### src/rtl/sa_pkg.sv
// Shared state encoding and sizing helpers for the systolic-array injection sequencer.
package sa_pkg;

  localparam int SA_N            = 32;
  localparam int SA_FIFO_DEPTH   = 2 * SA_N;
  localparam int SA_DRAIN_CYCLES = 2 * SA_N - 1;
  localparam int SA_TILE_W       = 8;

  typedef enum logic [2:0] {
    ST_IDLE      = 3'd0,
    ST_WAIT_OPND = 3'd1,
    ST_STREAM    = 3'd2,
    ST_DRAIN     = 3'd3,
    ST_DONE      = 3'd4
  } sa_ctrl_state_t;

  function automatic int sa_max(input int a, input int b);
    return (a > b) ? a : b;
  endfunction

  // One counter serves both STREAM and DRAIN, so it is sized for the longer phase.
  function automatic int sa_cnt_width(input int depth, input int drain);
    int m;
    m = sa_max(depth, drain);
    return (m <= 1) ? 1 : $clog2(m);
  endfunction

  localparam int SA_CNT_W = sa_cnt_width(SA_FIFO_DEPTH, SA_DRAIN_CYCLES);

endpackage

### src/rtl/sa_inject_ctrl.sv
// Tile sequencer for the staggered injection FIFOs: load, stream, drain, done.
// Optional FIFO completion cross-check enabled by defining SA_INJECT_CTRL_CHECK_EN.
module sa_inject_ctrl
  import sa_pkg::*;
#(
  parameter int N            = SA_N,
  parameter int FIFO_DEPTH   = 2 * N,
  parameter int DRAIN_CYCLES = 2 * N - 1,
  parameter int TILE_W       = SA_TILE_W
) (
  input  logic              clk,
  input  logic              rst_n,
  input  logic              start,
  input  logic [TILE_W-1:0] num_tiles,
  input  logic              abort,
  input  logic              operand_valid,
  output logic              operand_ready,
  output logic              fifo_load,
  output logic              fifo_read_en,
  input  logic              fifo_complete,
  output logic              acc_clear,
  output logic              acc_en,
  output logic [TILE_W-1:0] tile_idx,
  output logic              busy,
  output logic              done,
  output logic              seq_error
);

  localparam int CNT_W = sa_cnt_width(FIFO_DEPTH, DRAIN_CYCLES);
  localparam logic [CNT_W-1:0] LAST_READ  = CNT_W'(FIFO_DEPTH - 1);
  localparam logic [CNT_W-1:0] LAST_DRAIN = CNT_W'(DRAIN_CYCLES - 1);

  sa_ctrl_state_t    state_reg, state_next;
  logic [CNT_W-1:0]  cnt_reg, cnt_next;
  logic [TILE_W-1:0] tiles_reg, tiles_next;
  logic [TILE_W-1:0] tile_idx_reg, tile_idx_next;
  logic              acc_clear_reg, acc_clear_next;
  logic              acc_en_reg, acc_en_next;
  logic              busy_reg, busy_next;
  logic              done_reg, done_next;

  logic start_ok, job_start, empty_job;
  logic in_wait, in_stream, in_drain;
  logic last_read, last_tile, drain_end;

  assign in_wait   = (state_reg == ST_WAIT_OPND);
  assign in_stream = (state_reg == ST_STREAM);
  assign in_drain  = (state_reg == ST_DRAIN);

  // abort outranks a coincident start
  assign start_ok  = (state_reg == ST_IDLE) && start && !abort;
  assign job_start = start_ok && (num_tiles != '0);
  assign empty_job = start_ok && (num_tiles == '0);

  assign last_read = in_stream && (cnt_reg == LAST_READ);
  assign last_tile = (tile_idx_reg == tiles_reg - TILE_W'(1));
  assign drain_end = in_drain && (cnt_reg == LAST_DRAIN);

  assign operand_ready = in_wait;
  assign fifo_load     = in_wait && operand_valid;
  assign fifo_read_en  = in_stream;

  always_comb begin
    state_next    = state_reg;
    cnt_next      = cnt_reg;
    tiles_next    = tiles_reg;
    tile_idx_next = tile_idx_reg;
    if (abort) begin
      state_next    = ST_IDLE;
      cnt_next      = '0;
      tiles_next    = '0;
      tile_idx_next = '0;
    end else begin
      case (state_reg)
        ST_IDLE: begin
          if (job_start) begin
            state_next    = ST_WAIT_OPND;
            tiles_next    = num_tiles;
            tile_idx_next = '0;
            cnt_next      = '0;
          end
        end
        ST_WAIT_OPND: begin
          if (operand_valid) begin
            state_next = ST_STREAM;
            cnt_next   = '0;
          end
        end
        ST_STREAM: begin
          if (last_read) begin
            cnt_next = '0;
            if (last_tile) begin
              state_next = ST_DRAIN;
            end else begin
              state_next    = ST_WAIT_OPND;
              tile_idx_next = tile_idx_reg + TILE_W'(1);
            end
          end else begin
            cnt_next = cnt_reg + CNT_W'(1);
          end
        end
        ST_DRAIN: begin
          if (drain_end) begin
            state_next = ST_DONE;
            cnt_next   = '0;
          end else begin
            cnt_next = cnt_reg + CNT_W'(1);
          end
        end
        ST_DONE: begin
          state_next    = ST_IDLE;
          tile_idx_next = '0;
          tiles_next    = '0;
        end
        default: begin
          state_next    = ST_IDLE;
          cnt_next      = '0;
          tiles_next    = '0;
          tile_idx_next = '0;
        end
      endcase
    end
  end

  // acc_en trails the read enable by one cycle to line up with the FIFO output
  // register, then holds through the drain window whose first cycle is that
  // delayed final read.
  always_comb begin
    acc_clear_next = job_start;
    acc_en_next    = !abort && (in_stream || (in_drain && !drain_end));
    busy_next      = (state_next != ST_IDLE);
    done_next      = !abort && ((state_reg == ST_DONE) || empty_job);
  end

  always_ff @(posedge clk or negedge rst_n) begin
    if (!rst_n) begin
      state_reg     <= ST_IDLE;
      cnt_reg       <= '0;
      tiles_reg     <= '0;
      tile_idx_reg  <= '0;
      acc_clear_reg <= 1'b0;
      acc_en_reg    <= 1'b0;
      busy_reg      <= 1'b0;
      done_reg      <= 1'b0;
    end else begin
      state_reg     <= state_next;
      cnt_reg       <= cnt_next;
      tiles_reg     <= tiles_next;
      tile_idx_reg  <= tile_idx_next;
      acc_clear_reg <= acc_clear_next;
      acc_en_reg    <= acc_en_next;
      busy_reg      <= busy_next;
      done_reg      <= done_next;
    end
  end

  assign acc_clear = acc_clear_reg;
  assign acc_en    = acc_en_reg;
  assign busy      = busy_reg;
  assign done      = done_reg;
  assign tile_idx  = tile_idx_reg;

`ifdef SA_INJECT_CTRL_CHECK_EN
  logic last_read_d_reg;
  logic seq_error_reg;
  logic early_complete, missing_complete;

  assign early_complete   = in_stream && (cnt_reg != LAST_READ) && fifo_complete;
  assign missing_complete = last_read_d_reg && !fifo_complete;

  always_ff @(posedge clk or negedge rst_n) begin
    if (!rst_n) begin
      last_read_d_reg <= 1'b0;
      seq_error_reg   <= 1'b0;
    end else begin
      last_read_d_reg <= last_read && !abort;
      if (start_ok) begin
        seq_error_reg <= 1'b0;
      end else if (early_complete || missing_complete) begin
        seq_error_reg <= 1'b1;
      end
    end
  end

  assign seq_error = seq_error_reg;
`else
  logic unused_complete;
  assign unused_complete = fifo_complete;
  assign seq_error       = 1'b0;
`endif

endmodule

### config.mk
export PLATFORM = ihp-sg13g2
export DESIGN_NAME = sa_inject_ctrl
export DESIGN_NICKNAME = d
export VERILOG_FILES = /design/src/rtl/sa_pkg.sv /design/src/rtl/sa_inject_ctrl.sv
export SDC_FILE = /design/constraint.sdc
export NUM_CORES = 1
export LEC_CHECK = 0
export BUFFER_PORTS_ARGS = -buffer_cell sg13g2_buf_2
export CAP_MARGIN = 20
export CELL_PAD_IN_SITES_DETAIL_PLACEMENT = 0
export CELL_PAD_IN_SITES_GLOBAL_PLACEMENT = 1
export CORE_MARGIN = 20
export CORE_UTILIZATION = 40
export DETAILED_ROUTE_END_ITERATION = 8
export PLACE_DENSITY_LB_ADDON = 0.25
export SKIP_LAST_GASP = 1
export SLEW_MARGIN = 25
export SYNTH_ARGS = -nofsm -noshare
export SYNTH_HDL_FRONTEND = slang
export SYNTH_SLANG_ARGS = --single-unit
### constraint.sdc
create_clock -name clk -period 1.2 [get_ports clk]
set_input_delay 0.18 -clock clk [delete_from_list [all_inputs] [get_ports clk]]
set_output_delay 0.18 -clock clk [all_outputs]
set_load 0.1 [all_outputs]
==> reports/results.txt, run 1 <==
Status = complete, but fails checks
Failing checks = negative setup slack
Router iterations before antenna repair = 4
Worst Min Path Start = abort
Worst vdd ir = 3.196 mV
Root Buffer = buf_4
Port bufs = 27
Net Sw Power = 0.0005260 W
Final-report hold violation count = 0
Initial core utilization = 42.52%
Fmax = 0.7142 GHz
GPL Wtd Cong = 0.5045
Worst path max stage delay = 210 ps
RSZ-0062 raised after global routing = true
Clk_skew = 8.553 ps
Die height = 128.1 um
Finished Layout Cells = 315
Final WL = 6.573 mm
GR Overflow Total = 0
Max-fanout violation count = 0
CP endpoint kind = register
Slowest cell on crit path = or4_1
DP Cell Count = 290
Slew Viols, Final = 0
Clock slew at reported path FFs = 40 ps
Startpoint Class = register
Crit path max fanout = 8
Synthesis warning total = 1
Clock Latency Late Sink = 230 ps
TAP cells = 0
CTS tree = done
Rows = 22
Cell variety after synth = 31
Final Cycle Share = 116.7%
Setup Crit Path Kind = reg -> reg
Pwr Density = 571.1 nW/um2
Required @ worst endpoint = 1320 ps
Worst EP arrival = 1520 ps
HP Class = in -> reg
Sequential area share after synthesis = 45.74%
Pin slew with the least headroom to its limit = 218.1 ps
Yosys reg bits = 29
Syn-to-layout area delta = 33.12%
Final nets = 324
CP Cell Sequence = nor4_2, buf_1, buf_1, and4_1, nor3_2, or4_1, buf_8, buf_1, a21oi_2, nand2b_1
Vias per inst = 5.527
1st-iter DRT viols = 40
Vias in the first global route = 1813
Wirelength per Cell = 20.87 um
WHS Path Cells = 2
Rel. slew slack = 91.30%
# diodes = 0
Worst Setup SP = tiles_reg[3]
Core Area = 7305 um2
Die Span X = 128.1 um
Area of the mapped netlist = 3106 um2
# DRC = 0
WL Metal2 = 3.701 mm
Tot Pwr = 0.002362 W
Multi-input gate area = 1560 um2
H-tree Lvls = 3
Final worst slack = -200.1 ps
Comb pwr share = 16.7%
Fillers = 440
Final Setup Violations = 10
Worst reg-to-reg path cell count = 10
Gate Count Post-Synth = 212
Max clock buf depth = 2
Static Leak = 213.7 nW
First-pass GRT wire length = 10.63 mm
Register area = 1441 um2
Detail Route Antenna Nets = 0
Reg2Reg Capture Point = tile_idx[3]
Final worst path period need = 1400 ps
DIE AREA = 16410 um2
Reg2reg setup slack = -200 ps
Syn nets = 226
Cell mode on critical path = buf_1
Max Cap Viol = 0
Seq pwr share = 59.1%
Pint = 0.001836 W
DR WL Metal3 = 2.714 mm
Total GRT Usage = 5.963%
Clock Power Share = 24.2%
Routed Metal4 length = 157 um
Largest net degree at the start of global routing = 9
Post-DP HPWL = 5.037 mm
Share of cells above drive strength 1 = 22.54%
CTS sink cnt = 29
Cts hold-fix bufs = 0
Reg-to-reg startpoint = tiles_reg[3]
Antenna violations before repair = 0
Switching share of power = 22.27%
Total number of vias = 1741
I/O pin total = 30
Total CTS buffers = 9
Hold EP = state_reg[0]
Synthesized area per cell = 14.65 um2
power groups by stage:
stage	clock (W)	combinational, W	sequential, W
2_1_floorplan	0	0.000162	0.00148
3_3_place_gp	0	0.000364	0.00141
3_5_place_dp	0	0.000367	0.00141
4_1_cts	0.000586	0.000380	0.00139
5_1_grt	0.000631	0.000430	0.00140
6_report	0.000572	0.000394	0.00139
routing by layer:
layer	share of wire [%]	GRT usage [%]	vias to the layer above
Metal4	2.4	0.2037	0
Metal1	-	-	967
Metal2	56	14.93	740
Metal5	0	0	-
Metal3	41	9.407	34
kinds of logic (layout without fill, tap and decap cells):
kind of cell | after synthesis | count (layout) | synth area share (%)
buffers and inverters | 26 | 129 | 5.258
DFF | 29 | 29 | 45.74
muxes | 1 | 1 | 0.5842
xor gates and xnor gates | 6 | 6 | 2.804
other | 1 | 1 | 0.2337
AOI/OAI and AO/OA | 53 | 53 | 16.81
and+or+nand+nor | 96 | 96 | 28.57
stage by stage:
stage / utilization [%] / setup WS (ps) / area (um2) / hold slack, ps / setup TNS, ps
finish: 56.61 / -200.1 / 4135 / 108.8 / -1537
global route: 56.61 / -302.4 / 4135 / 89.28 / -2780
CTS: 54.87 / -168.8 / 4008 / 98.56 / -1328
detailed placement: 51.86 / -185.4 / 3788 / 316.5 / -1375
global placement: 51.86 / -121.3 / 3788 / 310.2 / -1063
floorplan: - / -122.7 / 3153 / 240.2 / -589.6
layout by cell type (no fill, tap or decap):
cell type / Yosys / final
buf_1: 3 / 60
buf_2: 2 / 29
inv_1: 20 / 22
o21ai_1: 22 / 22
nand2_1: 22 / 20
dfrbpq_1: 29 / 18
nor2_1: 20 / 17
a21oi_1: 16 / 15
buf_4: 1 / 11
dfrbpq_2: 0 / 11
a22oi_1: 10 / 10
nor4_1: 7 / 7
and2_1: 6 / 6
nor3_1: 9 / 6
buf_8: 0 / 6
nor2b_1: 5 / 5
nor2_2: 1 / 4
nand2b_1: 4 / 4
nand4_1: 4 / 4
nor3_2: 1 / 4
nand3_1: 4 / 4
or2_1: 3 / 3
xor2_1: 3 / 3
a221oi_1: 3 / 3
and4_1: 3 / 3
xnor2_1: 3 / 3
or4_1: 2 / 2
a21o_1: 2 / 2
nand3b_1: 2 / 2
nor4_2: 2 / 2
nand2_2: 0 / 2
inv_2: 0 / 1
or3_1: 1 / 1
a21oi_2: 0 / 1
mux2_1: 1 / 1
tielo: 1 / 1
what timing repair did:
action / CTS / global route
pin swaps: 6 / 5
cloned: 0 / 0
resized for setup: 6 / 14
setup buffers: 1 / 8
setup endpoints to repair: 12 / 21
final cells by class:
| cell class | instances | share of cell area, % |
|---|---|---|
| Multi-Input combinational cell | 156 | 37.74 |
| Clock buffer | 13 | 3.861 |
| Tie cell | 1 | 0.1755 |
| Sequential cell | 29 | 34.84 |
| Timing Repair Buffer | 93 | 20.32 |
| Inverter | 20 | 2.677 |
| Clock inverter | 3 | 0.3949 |
synth_stat cells (all sizes together):
cell type | number | area share, %
nand2b | 4 | 1.2
a221oi | 3 | 1.4
xnor2 | 3 | 1.4
or3 | 1 | 0.41
a21oi | 16 | 4.7
a22oi | 10 | 3.5
nand3b | 2 | 0.82
and4 | 3 | 1.4
mux2 | 1 | 0.58
or2 | 3 | 0.88
or4 | 2 | 0.93
dfrbpq | 29 | 46
nor3 | 10 | 3.2
buf | 6 | 1.8
nor2b | 5 | 1.5
nand3 | 4 | 1.2
nor4 | 9 | 3.9
nor2 | 21 | 5.0
tielo | 1 | 0.23
inv | 20 | 3.5
nand2 | 22 | 5.1
nand4 | 4 | 1.4
and2 | 6 | 1.8
a21o | 2 | 0.82
o21ai | 22 | 6.4
xor2 | 3 | 1.4
worst max path at each step:
stage	slack, ps	cells past startpoint	end
after detailed placement	-190	9	tile_idx[4]
after floorplan	-120	7	tile_idx[0]
after global routing	-300	8	tile_idx[0]
final	-200	10	tile_idx[3]
after CTS	-170	9	tile_idx[4]
after global placement	-120	9	tile_idx[6]
worst max-delay path: cells and delay by family, from the launching register on:
| kind | cells | cell delay (ps) |
|---|---|---|
| compound gates | 1 | 50 |
| buf+inv | 4 | 370 |
| flops | 1 | 190 |
| simple gates | 5 | 680 |
No activity file was read; power rests on OpenSTA's default activity.
==> run 2, diff against run 1 <==
--- a/config.mk
+++ b/config.mk
@@ -12,7 +12,7 @@
 export CORE_MARGIN = 20
 export CORE_UTILIZATION = 40
 export DETAILED_ROUTE_END_ITERATION = 8
-export PLACE_DENSITY_LB_ADDON = 0.25
+export PLACE_DENSITY_LB_ADDON = 0.05
 export SKIP_LAST_GASP = 1
 export SLEW_MARGIN = 25
 export SYNTH_ARGS = -nofsm -noshare
==> run 2 against run 1 <==
The run still ends with negative setup slack unresolved; sequential cell count unchanged; fmax fell by 3.9%; critical path depth rose by 1; total power down 0.13%; clock power is essentially flat; cell area down 0.13%; critical path type unchanged; critical endpoint is now tile_idx[7].
==> reports/results.txt, run 2 (synthesis results as in run 1) <==
Status = complete, but fails checks
Failing checks = negative setup slack
Pint = 0.001826 W
Max-fanout violation count = 0
H-tree Lvls = 3
CP Cell Sequence = nor4_2, buf_2, buf_2, nor4_1, a221oi_1, buf_1, or4_1, buf_8, buf_1, a22oi_1, o21ai_1
Clock Latency Late Sink = 220 ps
Share of cells above drive strength 1 = 22.33%
Total number of vias = 1871
Die Span X = 128.1 um
# diodes = 0
I/O pin total = 30
Most frequent cells in the layout = buf_1 (60), buf_2 (32), inv_1 (23), o21ai_1 (22), nand2_1 (20)
Comb pwr share = 16.6%
# DRC = 0
Fillers = 440
Fin area = 4130 um2
Reg2reg setup slack = -260 ps
Total GRT Usage = 6.190%
Antenna violations before repair = 0
Hold EP = state_reg[0]
Port bufs = 27
Worst Min Path Start = abort
Final worst path period need = 1457 ps
Switching share of power = 22.56%
DIE AREA = 16410 um2
Setup Crit Path Kind = reg -> reg
Total CTS buffers = 9
Final Setup Violations = 10
Slew Viols, Final = 0
HP Class = in -> reg
Largest net degree at the start of global routing = 9
Net Sw Power = 0.0005321 W
RSZ-0062 raised after global routing = true
Pin slew with the least headroom to its limit = 235.7 ps
Die height = 128.1 um
CTS sink cnt = 29
Most common cell after layout, fill and taps aside = buf_1
Reg2Reg Capture Point = tile_idx[7]
Router iterations before antenna repair = 4
Final nets = 327
Max clock buf depth = 2
Startpoint Class = register
Placement Cell Area = 3805 um2
Rows = 22
Pwr Density = 571.1 nW/um2
Final worst slack = -256.7 ps
Reg-to-reg startpoint = tiles_reg[0]
GR Overflow Total = 0
TAP cells = 0
Initial core utilization = 42.52%
Crit path max fanout = 8
Final-report hold violation count = 0
Syn-to-layout area delta = 32.94%
Worst reg-to-reg path cell count = 11
1st-iter DRT viols = 107
Worst vdd ir = 4.808 mV
CP endpoint kind = register
Slowest cell on crit path = or4_1
Clock Power Share = 24.3%
Seq pwr share = 59.1%
Post-DP HPWL = 5.493 mm
Detail Route Antenna Nets = 0
Worst path max stage delay = 250 ps
Critical path's top delay family = buffers and inverters
Worst Path Buf+Inv = 5
WHS Path Cells = 2
Wirelength per Cell = 22.29 um
Static Leak = 214.0 nW
Final WL = 7.087 mm
GPL Wtd Cong = 0.5106
Required @ worst endpoint = 1300 ps
TNS Setup = -2099 ps
Final Cycle Share = 121.4%
First-pass GRT wire length = 10.99 mm
Root Buffer = buf_4
Max Cap Viol = 0
Core Area = 7305 um2
CTS tree = done
Clk_skew = 6.276 ps
Rel. slew slack = 90.60%
Worst EP arrival = 1560 ps
Vias per inst = 5.884
Clock slew at reported path FFs = 40 ps
Cts hold-fix bufs = 0
Vias in the first global route = 1811
Fmax = 0.6865 GHz
==> run 2: changes by cell type in the layout (fill, tap and decap cells not counted), sizes merged <==
| cell | previous run | this run |
|---|---|---|
| buf | 106 | 109 |
==> run 2: what timing repair did <==
item,4_1_cts,5_1_grt
endpoints found under the hold margin,0,0
endpoints found under the setup margin,12,17
pin swaps,6,8
setup buffers,3,6
gates resized for setup,8,10
==> run 2: worst max-delay path by stage <==
stage	startpoint	slack, ps	cells past startpoint	endpoint
after detailed placement	tiles_reg[1]	-220	9	tile_idx[2]
final	tiles_reg[0]	-260	11	tile_idx[7]
after floorplan	tile_idx[5]	-120	7	tile_idx[0]
after global placement	tiles_reg[0]	-190	9	tile_idx[4]
after global routing	tiles_reg[1]	-320	9	tile_idx[5]
after CTS	tiles_reg[0]	-190	9	tile_idx[5]
==> run 2: power by group through the flow <==
stage | Combinational [W] | Sequential [W] | Clock (W)
after detailed placement | 0.000368 | 0.00141 | 0
after floorplan | 0.000162 | 0.00148 | 0
after global routing | 0.000421 | 0.00140 | 0.000628
after global placement | 0.000356 | 0.00141 | 0
after CTS | 0.000382 | 0.00139 | 0.000589
final | 0.000390 | 0.00139 | 0.000573
==> run 2: stage by stage <==
stage          power, W  setup WS [ps]  cells  util (%)  hold slack (ps)
3_5_place_dp   0.001776         -224.8    293     52.09            319.5
3_3_place_gp   0.001762         -185.7    293     52.09            308.6
4_1_cts        0.002366         -194.1    312     55.41            111.9
6_report       0.002359         -256.7    318     56.53            121.3
5_1_grt        0.002446         -322.2    318     56.53            101.0
2_1_floorplan  0.001640         -122.7    212         -            240.2
==> run 2: final cells by class <==
class / count / area, um2 / share of cell area, %
clock buffers: 13 / 159.7 / 3.866
inverters: 20 / 108.9 / 2.636
multi-input cells: 156 / 1559 / 37.74
flip-flops and latches: 29 / 1439 / 34.84
tie cells: 1 / 7.258 / 0.1757
repair buffers: 96 / 840.1 / 20.34
clock inverters: 3 / 16.33 / 0.3954
==> run 2: layer usage <==
| metal | share of wire (%) | routed length [um] | up-vias | track usage, % |
|---|---|---|---|---|
| Metal4 | 4.4 | 310 | 0 | 0.1164 |
| Metal2 | 58 | 4095 | 833 | 17.03 |
| Metal1 | - | - | 972 | - |
| Metal3 | 38 | 2681 | 66 | 8.676 |
| Metal5 | 0 | 0 | - | 0 |
